File: src/rtl/video_timing_gen_if.sv
// Video timing output bundle: raster position, sync/enable and test-pattern pixel data.
// The generator drives the master side; sinks (encoder, pattern checker) use the slave side.
interface video_timing_gen_if;
    logic [9:0] CX;
    logic [9:0] CY;
    logic       VDE;
    logic [1:0] CD;
    logic       frame_start;
    logic       line_end;
    logic [7:0] red;
    logic [7:0] green;
    logic [7:0] blue;

    modport master (output CX, CY, VDE, CD, frame_start, line_end, red, green, blue);
    modport slave  (input  CX, CY, VDE, CD, frame_start, line_end, red, green, blue);
endinterface

File: src/rtl/video_timing_gen.sv
// Raster timing generator with registered, zero-skew position/sync/enable outputs.
// Optional colour-bar test pattern is built only when TEST_PATTERN_EN is defined.
module video_timing_gen #(
    parameter int H_ACTIVE = 640,
    parameter int H_FP     = 16,
    parameter int H_SYNC   = 96,
    parameter int H_BP     = 48,
    parameter int V_ACTIVE = 480,
    parameter int V_FP     = 10,
    parameter int V_SYNC   = 2,
    parameter int V_BP     = 33,
    parameter bit SYNC_POL = 1'b0
) (
    input  logic               pixclk,
    input  logic               rst,
    video_timing_gen_if.master vid
);
    localparam int H_TOTAL = H_ACTIVE + H_FP + H_SYNC + H_BP;
    localparam int V_TOTAL = V_ACTIVE + V_FP + V_SYNC + V_BP;

    localparam logic [9:0] H_LAST   = 10'(H_TOTAL - 1);
    localparam logic [9:0] V_LAST   = 10'(V_TOTAL - 1);
    localparam logic [9:0] H_ACT    = 10'(H_ACTIVE);
    localparam logic [9:0] V_ACT    = 10'(V_ACTIVE);
    localparam logic [9:0] HS_BEGIN = 10'(H_ACTIVE + H_FP);
    localparam logic [9:0] HS_END   = 10'(H_ACTIVE + H_FP + H_SYNC);
    localparam logic [9:0] VS_BEGIN = 10'(V_ACTIVE + V_FP);
    localparam logic [9:0] VS_END   = 10'(V_ACTIVE + V_FP + V_SYNC);

    logic       running;
    logic [9:0] cx_q, cy_q;
    logic [9:0] nx, ny;
    logic       vde_n, hs_act, vs_act;
    logic       vde_q, fs_q, le_q;
    logic [1:0] cd_q;
    logic [23:0] rgb_q;

    // All decodes are taken from the next position so they land in the same
    // register stage as CX/CY; the first cycle out of reset presents 0,0.
    always_comb begin
        nx = '0;
        ny = '0;
        if (running) begin
            if (cx_q == H_LAST) begin
                nx = '0;
                ny = (cy_q == V_LAST) ? 10'd0 : cy_q + 10'd1;
            end else begin
                nx = cx_q + 10'd1;
                ny = cy_q;
            end
        end
    end

    assign vde_n  = (nx < H_ACT) && (ny < V_ACT);
    assign hs_act = (nx >= HS_BEGIN) && (nx < HS_END);
    assign vs_act = (ny >= VS_BEGIN) && (ny < VS_END);

    always_ff @(posedge pixclk) begin
        if (rst) begin
            running <= 1'b0;
            cx_q    <= '0;
            cy_q    <= '0;
            vde_q   <= 1'b0;
            cd_q    <= {~SYNC_POL, ~SYNC_POL};
            fs_q    <= 1'b0;
            le_q    <= 1'b0;
        end else begin
            running <= 1'b1;
            cx_q    <= nx;
            cy_q    <= ny;
            vde_q   <= vde_n;
            cd_q    <= {(vs_act ? SYNC_POL : ~SYNC_POL), (hs_act ? SYNC_POL : ~SYNC_POL)};
            fs_q    <= (nx == 10'd0) && (ny == 10'd0);
            le_q    <= (nx == H_LAST);
        end
    end

`ifdef TEST_PATTERN_EN
    logic [2:0] bar;

    // Bars are 80 pixels wide; anything past the eighth bar decodes as black.
    always_comb begin
        if      (nx < 10'd80)  bar = 3'd0;
        else if (nx < 10'd160) bar = 3'd1;
        else if (nx < 10'd240) bar = 3'd2;
        else if (nx < 10'd320) bar = 3'd3;
        else if (nx < 10'd400) bar = 3'd4;
        else if (nx < 10'd480) bar = 3'd5;
        else if (nx < 10'd560) bar = 3'd6;
        else                   bar = 3'd7;
    end

    always_ff @(posedge pixclk) begin
        if (rst || !vde_n) rgb_q <= '0;
        else               rgb_q <= {{8{~bar[1]}}, {8{~bar[2]}}, {8{~bar[0]}}};
    end
`else
    assign rgb_q = '0;
`endif

    assign vid.CX          = cx_q;
    assign vid.CY          = cy_q;
    assign vid.VDE         = vde_q;
    assign vid.CD          = cd_q;
    assign vid.frame_start = fs_q;
    assign vid.line_end    = le_q;
    assign vid.red         = rgb_q[23:16];
    assign vid.green       = rgb_q[15:8];
    assign vid.blue        = rgb_q[7:0];
endmodule

File: src/flat_wrapper.sv
// flat-port wrapper written by rule: the top's interface ports become plain ports
module video_timing_gen_flat 
#(
    parameter int H_ACTIVE = 640,
    parameter int H_FP     = 16,
    parameter int H_SYNC   = 96,
    parameter int H_BP     = 48,
    parameter int V_ACTIVE = 480,
    parameter int V_FP     = 10,
    parameter int V_SYNC   = 2,
    parameter int V_BP     = 33,
    parameter bit SYNC_POL = 1'b0
)
  (pixclk, rst, vid_CX, vid_CY, vid_VDE, vid_CD, vid_frame_start, vid_line_end, vid_red, vid_green, vid_blue);
  video_timing_gen_if vid_i ();
  input  logic pixclk;
  input  logic rst;
  output wire logic [$bits(vid_i.CX)-1:0] vid_CX;
  output wire logic [$bits(vid_i.CY)-1:0] vid_CY;
  output wire logic [$bits(vid_i.VDE)-1:0] vid_VDE;
  output wire logic [$bits(vid_i.CD)-1:0] vid_CD;
  output wire logic [$bits(vid_i.frame_start)-1:0] vid_frame_start;
  output wire logic [$bits(vid_i.line_end)-1:0] vid_line_end;
  output wire logic [$bits(vid_i.red)-1:0] vid_red;
  output wire logic [$bits(vid_i.green)-1:0] vid_green;
  output wire logic [$bits(vid_i.blue)-1:0] vid_blue;
  assign vid_CX = vid_i.CX;
  assign vid_CY = vid_i.CY;
  assign vid_VDE = vid_i.VDE;
  assign vid_CD = vid_i.CD;
  assign vid_frame_start = vid_i.frame_start;
  assign vid_line_end = vid_i.line_end;
  assign vid_red = vid_i.red;
  assign vid_green = vid_i.green;
  assign vid_blue = vid_i.blue;
  video_timing_gen #(.H_ACTIVE(H_ACTIVE), .H_FP(H_FP), .H_SYNC(H_SYNC), .H_BP(H_BP), .V_ACTIVE(V_ACTIVE), .V_FP(V_FP), .V_SYNC(V_SYNC), .V_BP(V_BP), .SYNC_POL(SYNC_POL)) u_core (.pixclk(pixclk), .rst(rst), .vid(vid_i));
endmodule
File: config.mk
export PLATFORM = ihp-sg13g2
export DESIGN_NAME = video_timing_gen_flat
export DESIGN_NICKNAME = d
export VERILOG_FILES = /design/src/rtl/video_timing_gen_if.sv /design/src/rtl/video_timing_gen.sv /design/src/flat_wrapper.sv
export SDC_FILE = /design/constraint.sdc
export NUM_CORES = 1
export LEC_CHECK = 0
export ABC_AREA = 0
export BUFFER_PORTS_ARGS = -buffer_cell sg13g2_buf_4
export CAP_MARGIN = 40
export CORE_MARGIN = 20
export CORE_UTILIZATION = 53
export CTS_CLUSTER_SIZE = 8
export DETAILED_ROUTE_END_ITERATION = 10
export PLACE_DENSITY = 0.81
export SLEW_MARGIN = 20
export SYNTH_ARGS = -nofsm -noshare
export SYNTH_HDL_FRONTEND = slang
export SYNTH_SLANG_ARGS = --single-unit
File: constraint.sdc
create_clock -name pixclk -period 1.9 [get_ports pixclk]
set_clock_uncertainty 0.05 [all_clocks]
set_input_delay 0 -clock pixclk [delete_from_list [all_inputs] [get_ports pixclk]]
set_output_delay 0 -clock pixclk [all_outputs]
set_load 0.1 [all_outputs]
### Word level (Yosys, flattened, before mapping)

Index checks and enable logic that the tools add are counted.

* bits in registers: 26
* bits in latches: 0
* bits in writable memories: 0
* bits in read-only memories: 0
* input bits: 2
* output and inout port bits: 49
* logic and storage cells: 32
* memories kept: 0

* add/subtract/negate cells: 2
* multipliers: 0
* divide/modulo/power cells: 0
* magnitude comparators: 6
* equality and inequality tests: 3
* shift-type cells: 0
* mux-type cells: 8
* bitwise operators: 0
* reductions and logical operators: 6

Operator list (count)
* 10-bit two-way mux: 5
* 10-bit equality test (second input constant): 3
* 10-bit by 1-bit adder with 10-bit output (second input constant): 2
* 10-bit logical NOT: 2
* 10-bit less-than comparator (second input constant): 2
* 10-bit by 9-bit less-than comparator with 1-bit output (second input constant): 2
* 10-bit greater-or-equal comparator (second input constant): 1
* 10-bit by 9-bit greater-or-equal comparator with 1-bit output (second input constant): 1
* 1-bit logical AND: 4
* 1-bit two-way mux: 3

### Depth between registers and ports, before layout

Gate-level depths: netlist (run 1).

* depth in word-level cells: 7
* mapped depth: 8

### Worst setup path before layout (run 1)

Ideal clock, no wire load.

* path kind: register -> register
* from: reg u_core.cx_q[0], in the netlist u_core.vid.CX[0]
* to: reg u_core.cd_q[1], in the netlist u_core.vid.CD[1]
* setup time: 133 ps
* arrival: 1524 ps
* slack: 192 ps
* stages on the path, launching flop included: 8
* clock period less this slack: 1708 ps
* cell sequence: dfrbpq_1 and2_1 buf_1 nand4_1 nor3_2 xor2_1 and3_1 nand4_1

* longest elaborated chain between the ends: 6

RTL lines
* from (decl): line video_timing_gen.sv:31 `logic [9:0] cx_q, cy_q;`
* from (signal assigned): line video_timing_gen.sv:69 `cx_q <= nx;`
* 10-bit equality test *: line video_timing_gen.sv:44 `if (cx_q == H_LAST) begin`
* 10-bit two-way mux *: line video_timing_gen.sv:44
* 10-bit two-way mux *: line video_timing_gen.sv:43 `if (running) begin`
* 10-bit by 9-bit greater-or-equal comparator with 1-bit output / 10-bit by 9-bit less-than comparator with 1-bit output (equally long branches): line video_timing_gen.sv:56 `assign vs_act = (ny >= VS_BEGIN) && (ny < VS_END);`
* 1-bit logical AND *: line video_timing_gen.sv:56
* 1-bit two-way mux *: line video_timing_gen.sv:72 `cd_q <= {(vs_act ? SYNC_POL : ~SYNC_POL), (hs_act ? SYNC_POL : ~SYNC_POL)};`
* to (signal assigned): line video_timing_gen.sv:64 `cd_q <= {~SYNC_POL, ~SYNC_POL};`
* to (signal assigned): line video_timing_gen.sv:72
* to (decl): line video_timing_gen.sv:35 `logic [1:0] cd_q;`

Every way passes the cells marked *; elsewhere a longest branch is shown, timed or not.
A chain may end at the register's enable or synchronous reset.

### Worst setup path in the final report (run 1)

* from: reg u_core.cx_q[6], in the netlist u_core.vid.CX[6]
* to: reg u_core.cd_q[1], in the netlist u_core.vid.CD[1]

The elaborated chain is that of the path after synthesis.

==> results of run 1 <==
## stage by stage
stage	util [%]	total power (W)	hold WS, ns	area [sq um]
2_1_floorplan	-	0.000878	0.00585	3270
3_3_place_gp	68.4	0.000878	0.114	3440
3_5_place_dp	68.4	0.000878	0.116	3440
4_1_cts	70.4	0.00109	0.246	3540
5_1_grt	70.4	0.00112	0.262	3540
6_report	70.4	0.00109	0.241	3540
## path summary, 6_finish.rpt
kind	from	to	slack, ns	cells past startpoint
setup / recovery	u_core.vid.CX[6]$_SDFF_PP0_	u_core.vid.CD[1]$_SDFF_PP1_	0.30	7
hold / removal	u_core.running$_DFF_P_	u_core.vid.CY[4]$_SDFF_PP0_	0.24	1
setup reg to reg	u_core.vid.CX[6]$_SDFF_PP0_	u_core.vid.CD[1]$_SDFF_PP1_	0.30	7
hold reg to reg	u_core.running$_DFF_P_	u_core.vid.CY[4]$_SDFF_PP0_	0.24	1
## sequential cells by signal, summed over array words and instances, names as in the netlist
signal	count
u_core.running	1
u_core.vid.CD	2
u_core.vid.CX	10
u_core.vid.CY	10
u_core.vid.VDE	1
u_core.vid.frame_start	1
u_core.vid.line_end	1
## area by class of cell
type / instances / share of cell area [%]
Multi-Input combinational cell: 130 / 37.0
Sequential cell: 26 / 36.0
Timing Repair Buffer: 35 / 12.8
Tie cell: 50 / 10.2
Clock buffer: 5 / 2.05
Inverter: 11 / 1.69
Clock inverter: 2 / 0.307
## power by group
group	internal (W)	total, W	switching [W]
Combinational	0.00000986	0.000135	0.000125
Clock	0.000100	0.000216	0.000115
Sequential	0.000735	0.000737	0.00000233
## critical path, delay by kind of cell, from the launching register on
family / cells / cell delay (ns)
simple gates: 5 / 0.86
flops: 1 / 0.25
buf+inv: 1 / 0.17
xor+xnor: 1 / 0.15
## logic make-up (layout without fill, tap and decap cells)
kind of cell,after synthesis,count (layout),share of synthesized area [%]
other,2,50,0.498
XOR/XNOR,13,13,6.47
buffers and inverters,42,53,10.9
flip-flops,26,26,43.7
AO/OA/AOI/OAI,30,30,10.6
AND/OR/NAND/NOR,87,87,27.8
## synth_stat cells
cell / instances
nand2b_1: 1
a21oi_1: 9
a21o_1: 4
nand3_1: 8
and2_1: 5
nor2b_1: 3
and3_1: 6
xnor2_1: 8
buf_2: 1
or2_1: 2
buf_8: 2
nor4_1: 5
o21ai_1: 12
nor3_1: 5
or3_1: 2
xor2_1: 5
nand2_1: 10
nor3_2: 2
inv_1: 11
tielo: 1
nand3b_1: 1
and4_1: 2
a22oi_1: 1
nor2_1: 25
nand4_1: 10
a221oi_1: 4
tiehi: 1
buf_1: 28
dfrbpq_1: 26
## timing repair
action	in CTS	in global routing
hold buffers	1	0
setup buffers	0	0
hold endpoints to repair	5	0
endpoints found under the setup margin	0	0
## metal layers
metal	share of wire [%]	track usage, %
Metal5	0	0
Metal4	2.3	0
Metal2	51	14.0
Metal3	47	10.3
==> results.py, run 1 <==
metrics = {
    "placement": {
        "dp.cells": 251,
        "detailed_place_hpwl_mm": 4.48,
        "globalplace.congestion": 0.521,
        "place_ws_ns": 0.313,
        "io_buffers": 26,
    },
    "sta": {
        "drv_fanout": 0,
        "max_freq_ghz": 0.626,
        "tightest_slew_ns": 0.311,
        "post-route-period-util_pct": 84.1,
        "final_hold_viol_count": 0,
        "rsz0062_at_grt": "no",
        "setup_viol": 0,
        "fin_tns_setup_ns": 0,
        "setup_slack_ns": 0.301,
        "slew_headroom_pct": 87.6,
        "min_period_ns": 1.60,
        "drv_slew": 0,
    },
    "synth": {
        "synthCells": 200,
        "yosys.area.top_type_share_pct": 43.7,
        "synth_cell_types": 29,
        "syn-cell-area_sq_um": 2920,
        "synthTopCellsByArea": "dfrbpq_1 (44%), buf_1 (7.0%), nor2_1 (6.2%), xnor2_1 (4.0%), nand4_1 (3.7%)",
        "synth_seq_area_share_pct": 43.7,
        "yosysWarnings": 1,
        "synth.avg_cell_area_sq_um": 14.6,
        "ys_ff_latch": 26,
        "yosysTopAreaCell": "dfrbpq_1",
    },
    "cts": {
        "clk_pin_slew_ns": 0.05,
        "htree_levels": 2,
        "cts_tree": "done",
        "numCtsBuffers": 5,
        "clk_path_buf_depth": 2,
        "cts-root-buf": "buf_4",
        "clk_latency_ns": 0.19,
        "cts.sink_count": 26,
        "cts_resized": 0,
    },
    "drt": {
        "route.detailed.drc": 0,
        "finalWirelength_mm": 5.42,
        "dr_wl_metal4_um": 123,
        "dr.pass1.iters": 4,
        "vias": 1360,
        "metal2Wirelength_mm": 2.78,
        "wl_metal3_mm": 2.52,
        "vias_per_cell": 5.25,
        "wl_per_cell_um": 20.9,
        "ant_nets": 0,
        "drtIter0Drc": 65,
    },
    "setup_path": {
        "cpPeakStageDelay_ns": 0.32,
        "path_cells": "nor3_2, buf_1, nand4_1, nor3_2, xor2_1, and3_1, nand4_1",
        "cp-start-kind": "register",
        "critPathSlowestCell": "nand4_1",
        "critical_path_required_ns": 1.91,
        "cp-end-kind": "register",
        "cp_data_arrival_time_ns": 1.61,
        "path_class": "register to register",
        "path_max_fanout": 7,
    },
    "outcome": {
        "status": "completed",
    },
    "global_routing": {
        "overflow": 0,
        "grt_pass1_wl_mm": 8.52,
        "grt_max_degree": 9,
        "antenna_found_initial": 0,
        "grt_pass1_vias": 1429,
        "track_usage_pct": 5.96,
    },
    "final_layout": {
        "syn_to_final_growth_pct": 21.4,
        "layout.nets": 261,
        "diodes": 0,
        "multiInputGateArea_sq_um": 1310,
        "layout_common_cells": "buf_4 (31), dfrbpq_1 (26), tiehi (26)",
        "mostFrequentLayoutCell": "buf_4",
        "layout-drive-gt1-share_pct": 12.7,
        "regArea_sq_um": 1270,
        "layout.cells.non_filler": 259,
        "fillCellCount": 249,
    },
    "power_and_ir_drop": {
        "p_leak_nw": 110,
        "vdd_drop_max_mv": 3.20,
        "powerDensity_nw_per_um2": 307,
    },
    "die": {
        "die_h_um": 114,
        "ioPinCount": 51,
        "die_area_sq_um": 13000,
        "tap_cells": 0,
        "core-area_sq_um": 5030,
        "start_util_pct": 58.0,
        "fp.dieW_um": 114,
        "rows": 18,
    },
    "flow_run": {
        "drv_cap": 0,
    },
    "hold_path": {
        "hp-class": "register to register",
    },
}
Power figures use the tool's default switching activity.
==> run 2, diff against run 1 <==
--- a/config.mk
+++ b/config.mk
@@ -5,11 +5,11 @@
 export SDC_FILE = /design/constraint.sdc
 export NUM_CORES = 1
 export LEC_CHECK = 0
-export ABC_AREA = 0
+export ABC_AREA = 1
 export BUFFER_PORTS_ARGS = -buffer_cell sg13g2_buf_4
 export CAP_MARGIN = 40
 export CORE_MARGIN = 20
-export CORE_UTILIZATION = 53
+export CORE_UTILIZATION = 52
 export CTS_CLUSTER_SIZE = 8
 export DETAILED_ROUTE_END_ITERATION = 10
 export PLACE_DENSITY = 0.81
==> constraint.sdc (replaced) <==
create_clock -name pixclk -period 1.6 [get_ports pixclk]
set_clock_uncertainty 0.05 [all_clocks]
set_input_delay 0 -clock pixclk [delete_from_list [all_inputs] [get_ports pixclk]]
set_output_delay 0 -clock pixclk [all_outputs]
set_load 0.1 [all_outputs]
==> run 2 against run 1 <==
Against the previous run: global-route usage decreased by 0.34 points; critical path depth increased by 4; area after synthesis decreased by 8.6%; sequential share of layout area increased by 0.94 points; via count decreased by 6.5%; design area decreased by 1.0%; wire length decreased by 8.4%; worst setup slack got worse by 0.25 ns; power increased by 21%; non-clock buffer count increased by 13; critical endpoint is now u_core.vid.frame_start$_SDFF_PP0_; largest power group unchanged.
==> results.py, run 2 <==
metrics = {
    "power_and_ir_drop": {
        "p_leak_nw": 96.3,
        "sw_frac_of_total_pct": 22.6,
        "powerDensity_nw_per_um2": 375,
        "vdd_drop_max_mv": 2.84,
        "seqPwrFrac_pct": 66.9,
        "p_switching_w": 0.000296,
        "pwr-share-clk_pct": 20.4,
        "combPwrFrac_pct": 12.7,
        "p_int_w": 0.00102,
    },
    "setup_path": {
        "cp-end-kind": "register",
        "crit_buf_inv": 1,
        "cpMostUsedCell": "nand3_1",
        "path_class": "register to register",
        "cp_top_family": "simple AND/OR/NAND/NOR gates",
        "path_max_fanout": 5,
        "critPathSlowestCell": "dfrbpq_2",
        "path_cells": "nand2_2, nor2b_2, nand3_1, nor3_2, nand4_1, buf_1, nor3_2, nand3_1, nand3_1, nand3_1, nor2_2",
        "cp-start-kind": "register",
        "cpPeakStageDelay_ns": 0.20,
        "critical_path_required_ns": 1.63,
        "cp_data_arrival_time_ns": 1.58,
    },
    "final_layout": {
        "mostFrequentLayoutCell": "nor2_1",
        "final_area_sq_um": 3510,
        "syn_to_final_growth_pct": 31.4,
        "diodes": 0,
        "layout_common_cells": "nor2_1 (37), buf_4 (31), tiehi (26)",
        "layout.nets": 274,
        "layout-drive-gt1-share_pct": 22.3,
    },
    "die": {
        "die_area_sq_um": 12500,
        "core-area_sq_um": 4830,
        "fp.dieW_um": 112,
        "ioPinCount": 51,
        "tap_cells": 0,
        "die_h_um": 112,
        "rows": 18,
        "start_util_pct": 55.2,
    },
    "synth": {
        "synth_cell_types": 23,
        "yosysTopAreaCell": "dfrbpq_1",
        "synth-main-ff-cell": "dfrbpq_1",
        "yosys.area.top_type_share_pct": 47.8,
        "syn-cell-area_sq_um": 2670,
        "synth_commonest_cells": "nor2_1 (39), buf_1 (26), dfrbpq_1 (26)",
        "synthTopCellsByArea": "dfrbpq_1 (48%), nor2_1 (11%), buf_1 (7.1%), nand2_1 (5.4%), nand3_1 (5.1%)",
        "synthCells": 195,
        "synth_seq_area_share_pct": 47.8,
        "synth_most_common_cell": "nor2_1",
        "ys_ff_latch": 26,
        "synth.avg_cell_area_sq_um": 13.7,
        "yosysWarnings": 1,
    },
    "drt": {
        "drtIter0Drc": 60,
        "route.detailed.drc": 0,
        "finalWirelength_mm": 4.96,
        "vias_per_cell": 4.66,
        "ant_nets": 0,
        "dr.pass1.iters": 4,
        "wl_per_cell_um": 18.2,
        "vias": 1271,
    },
    "sta": {
        "rsz0062_at_grt": "yes",
        "final_hold_viol_count": 0,
        "max_freq_ghz": 0.646,
        "timing.hold.ws_ns": 0.241,
        "fin_tns_setup_ns": 0,
        "drv_slew": 0,
        "setup_viol": 0,
        "post-route-period-util_pct": 96.8,
        "min_period_ns": 1.55,
        "tightest_slew_ns": 0.182,
        "slew_headroom_pct": 92.7,
        "setup_slack_ns": 0.0510,
        "drv_fanout": 0,
    },
    "cts": {
        "clk_pin_slew_ns": 0.05,
        "cts.sink_count": 26,
        "cts_tree": "done",
        "numCtsBuffers": 5,
        "clk_latency_ns": 0.20,
        "clk_path_buf_depth": 2,
        "htree_levels": 2,
        "cts-root-buf": "buf_4",
    },
    "flow_run": {
        "drv_cap": 0,
    },
    "hold_path": {
        "hp-class": "register to register",
    },
    "placement": {
        "place_ws_ns": 0.00740,
        "globalplace.congestion": 0.515,
        "detailed_place_hpwl_mm": 4.02,
        "place_area_sq_um": 3260,
        "io_buffers": 26,
    },
    "global_routing": {
        "grt_pass1_vias": 1292,
        "grt_max_degree": 9,
        "grt_pass1_wl_mm": 7.69,
        "overflow": 0,
        "track_usage_pct": 5.62,
        "antenna_found_initial": 0,
    },
    "outcome": {
        "status": "completed",
    },
}
run 2: cell count changes after synthesis, moves of 7 or more:
cell	change
a21oi_1	-9
nand3_1	+7
nor2_1	+14
nand2_1	+10
o21ai_1	-8
inv_1	+7
run 2: timing repair:
action / in CTS / in global routing
pin swaps: 0 / 2
hold buffers: 1 / 0
cloned: 0 / 0
endpoints found under the setup margin: 1 / 5
resized for setup: 0 / 6
setup buffers: 1 / 15
hold endpoints to repair: 5 / 0
run 2: power groups by stage:
| stage | clock (W) | combinational, W | sequential, W |
|---|---|---|---|
| global route | 0.000301 | 0.000176 | 0.000877 |
| finish | 0.000268 | 0.000167 | 0.000878 |
| floorplan | 0 | 0.000140 | 0.000906 |
| global placement | 0 | 0.000158 | 0.000890 |
| CTS | 0.000277 | 0.000160 | 0.000878 |
| detailed placement | 0 | 0.000158 | 0.000890 |
run 2: logic make-up after synthesis:
kind of cell | count (synthesis) | synth area share [%]
other | 2 | 0.544
AND/OR/NAND/NOR | 115 | 37.6
AO/OA/AOI/OAI | 5 | 1.77
XOR/XNOR | 3 | 1.63
buffers and inverters | 44 | 10.7
flip-flops | 26 | 47.8
run 2: final cells by class:
class                      instances  area [sq um]
fill                             258          1330
sequential                        26          1290
multi-input combinational        123          1110
timing repair buffer              48           546
tie                               50           363
inverter                          18          98.0
clock buffer                       6          79.8
clock inverter                     2          10.9
run 2: path summary, 6_finish.rpt:
path | startpoint | end | slack (ns) | cells after the start
min reg2reg | u_core.vid.CX[0]$_SDFF_PP0_ | u_core.vid.CX[0]$_SDFF_PP0_ | 0.24 | 1
max | u_core.vid.CX[0]$_SDFF_PP0_ | u_core.vid.frame_start$_SDFF_PP0_ | 0.05 | 11
min | u_core.vid.CX[0]$_SDFF_PP0_ | u_core.vid.CX[0]$_SDFF_PP0_ | 0.24 | 1
max reg2reg | u_core.vid.CX[0]$_SDFF_PP0_ | u_core.vid.frame_start$_SDFF_PP0_ | 0.05 | 11
run 2: routing by layer:
metal | GRT usage [%] | wire (um) | share of wire (%) | vias to the layer above
Metal5 | 0 | 0 | 0 | -
Metal4 | 0 | 82 | 1.7 | 0
Metal3 | 8.90 | 2240 | 45 | 18
Metal2 | 14.3 | 2640 | 53 | 531
Metal1 | - | - | - | 722
run 2: through the flow:
stage          instances  utilization, %  power [W]
6_report             273            72.5    0.00131
5_1_grt              273            72.5    0.00135
4_1_cts              258            69.8    0.00131
3_5_place_dp         248            67.5    0.00105
3_3_place_gp         248            67.5    0.00105
2_1_floorplan        243               -    0.00105
==> run 3, diff against run 2 <==
--- a/config.mk
+++ b/config.mk
@@ -8,11 +8,13 @@
 export ABC_AREA = 1
 export BUFFER_PORTS_ARGS = -buffer_cell sg13g2_buf_4
 export CAP_MARGIN = 40
+export CELL_PAD_IN_SITES_DETAIL_PLACEMENT = 1
+export CELL_PAD_IN_SITES_GLOBAL_PLACEMENT = 1
 export CORE_MARGIN = 20
-export CORE_UTILIZATION = 52
+export CORE_UTILIZATION = 39
 export CTS_CLUSTER_SIZE = 8
 export DETAILED_ROUTE_END_ITERATION = 10
-export PLACE_DENSITY = 0.81
+export PLACE_DENSITY_LB_ADDON = 0.1
 export SLEW_MARGIN = 20
 export SYNTH_ARGS = -nofsm -noshare
 export SYNTH_HDL_FRONTEND = slang
==> run 3 against run 2 <==
Against the previous run: the flow now finishes with violations (setup timing); combinational power about the same; sequential share of layout area decreased by 0.19 points; global-route usage decreased by 0.087 points; largest power group unchanged; worst setup slack got worse by 0.093 ns.
==> results.py, run 3 (synthesis results as in run 2) <==
metrics = {
    "power_and_ir_drop": {
        "combPwrFrac_pct": 12.8,
        "powerDensity_nw_per_um2": 373,
        "pwr-share-clk_pct": 20.4,
        "p_leak_nw": 173,
        "p_int_w": 0.00102,
        "vdd_drop_max_mv": 2.46,
        "p_switching_w": 0.000299,
        "power.total_w": 0.00131,
        "sw_frac_of_total_pct": 22.7,
        "seqPwrFrac_pct": 66.8,
    },
    "outcome": {
        "violations": "setup timing",
        "status": "finished with violations",
    },
    "drt": {
        "vias": 1287,
        "route.detailed.drc": 0,
        "drtIter0Drc": 33,
        "dr.pass1.iters": 4,
        "ant_nets": 0,
        "wl_per_cell_um": 21.7,
        "vias_per_cell": 4.71,
        "finalWirelength_mm": 5.91,
    },
    "setup_path": {
        "r2r-start": "u_core.vid.CX[2]$_SDFF_PP0_",
        "cp-start-kind": "register",
        "regToRegSetupSlack_ns": -0.04,
        "cpPeakStageDelay_ns": 0.21,
        "reg2reg_to": "u_core.vid.VDE$_SDFF_PP0_",
        "cp_data_arrival_time_ns": 1.68,
        "path_max_fanout": 4,
        "path_class": "register to register",
        "critPathSlowestCell": "dfrbpq_2",
        "cpMostUsedCell": "buf_2",
        "path_cells": "nor2b_2, nand3_1, nor3_2, nand4_1, buf_2, buf_2, and2_1, nand3b_1, nor2_1, nand2_2, nand2b_1, nor2b_1",
        "startpoint": "u_core.vid.CX[2]$_SDFF_PP0_",
        "critical_path_required_ns": 1.63,
        "cp-end-kind": "register",
        "r2r_cells": 12,
        "critPathCapture": "u_core.vid.VDE$_SDFF_PP0_",
    },
    "sta": {
        "drv_fanout": 0,
        "tightest_slew_ns": 0.213,
        "min_period_ns": 1.64,
        "setup_viol": 3,
        "slew_headroom_pct": 91.5,
        "rsz0062_at_grt": "yes",
        "setup_slack_ns": -0.0422,
        "post-route-period-util_pct": 103,
        "fin_tns_setup_ns": -0.0835,
        "drv_slew": 0,
        "final_hold_viol_count": 0,
        "max_freq_ghz": 0.609,
    },
    "die": {
        "ioPinCount": 51,
        "tap_cells": 0,
        "rows": 21,
        "core-area_sq_um": 6520,
        "die_h_um": 123,
        "start_util_pct": 40.9,
        "fp.dieW_um": 123,
        "die_area_sq_um": 15100,
    },
    "global_routing": {
        "overflow": 0,
        "grt_max_degree": 9,
        "grt_pass1_vias": 1391,
        "track_usage_pct": 5.53,
        "grt_pass1_wl_mm": 9.31,
        "antenna_found_initial": 0,
    },
    "placement": {
        "io_buffers": 26,
        "dp.cells": 256,
        "detailed_place_hpwl_mm": 4.81,
        "place_ws_ns": -0.00545,
        "globalplace.congestion": 0.501,
    },
    "cts": {
        "clk_pin_slew_ns": 0.05,
        "clk_path_buf_depth": 2,
        "cts-root-buf": "buf_4",
        "numCtsBuffers": 5,
        "clk_latency_ns": 0.20,
        "cts.sink_count": 26,
        "htree_levels": 2,
        "cts_tree": "done",
    },
    "final_layout": {
        "layout-drive-gt1-share_pct": 24.9,
        "regArea_sq_um": 1290,
        "multiInputGateArea_sq_um": 1120,
        "syn_to_final_growth_pct": 32.1,
        "mostFrequentLayoutCell": "nor2_1",
        "fillCellCount": 490,
        "layout.nets": 274,
        "layout_common_cells": "nor2_1 (35), buf_4 (31), tiehi (26)",
        "layout.cells.non_filler": 273,
        "diodes": 0,
    },
    "hold_path": {
        "hp-class": "input pin to register",
    },
    "flow_run": {
        "drv_cap": 0,
    },
}
run 3: cell types whose count changed in the layout (fill, tap and decap cells not counted):
cell,before,now
buf_1,22,18
buf_2,0,4
nor2_1,37,35
nor2_2,4,6
nor2b_1,5,4
nor2b_2,3,4
run 3: power groups by stage:
stage,registers (W),clock network [W],logic [W]
finish,0.000878,0.000269,0.000168
global route,0.000876,0.000308,0.000176
detailed placement,0.000890,0,0.000161
floorplan,0.000906,0,0.000140
global placement,0.000890,0,0.000161
CTS,0.000876,0.000287,0.000163
run 3: final cells by class:
class | instances | area share, %
clock buffers | 6 | 2.27
repair buffers | 48 | 15.7
multi-input cells | 123 | 31.9
flip-flops and latches | 26 | 36.7
inverters | 18 | 2.78
tie cells | 50 | 10.3
clock inverters | 2 | 0.309
run 3: worst max-delay path, delay by kind of cell, from the launching register on:
| kind | cells | cell delay (ns) |
|---|---|---|
| AND/OR/NAND/NOR | 10 | 1.07 |
| buffers and inverters | 2 | 0.21 |
| flip-flops | 1 | 0.21 |
run 3: per-layer routing:
metal	vias to the layer above	routed length [um]	global-route usage, %
Metal3	10	2690	8.94
Metal5	-	0	0
Metal2	555	3180	13.8
Metal4	0	49	0
Metal1	722	-	-
run 3: repair_timing:
action	CTS	global route
setup buffers	3	5
pin swaps	1	8
setup endpoints to repair	2	6
hold buffers	1	0
endpoints found under the hold margin	1	0
resized for setup	0	13
run 3: how the worst min path moves through the flow:
| stage | from | end | slack [ns] | depth (start not counted) |
|---|---|---|---|---|
| after CTS | rst | u_core.vid.CX[8]$_SDFF_PP0_ | 0.26 | 3 |
| after detailed placement | rst | u_core.vid.CX[8]$_SDFF_PP0_ | 0.11 | 2 |
| after floorplan | rst | u_core.vid.CX[8]$_SDFF_PP0_ | 0.17 | 2 |
| final | rst | u_core.vid.CX[8]$_SDFF_PP0_ | 0.27 | 3 |
| after global placement | rst | u_core.vid.CX[8]$_SDFF_PP0_ | 0.11 | 2 |
| after global routing | rst | u_core.vid.CX[8]$_SDFF_PP0_ | 0.26 | 3 |
run 3: through the flow:
stage	hold WS [ns]	utilization (%)	instance area, sq um
2_1_floorplan	0.170	-	3040
3_3_place_gp	0.107	50.9	3320
3_5_place_dp	0.107	50.9	3320
5_1_grt	0.262	54.1	3520
6_report	0.265	54.1	3520
4_1_cts	0.257	52.9	3450
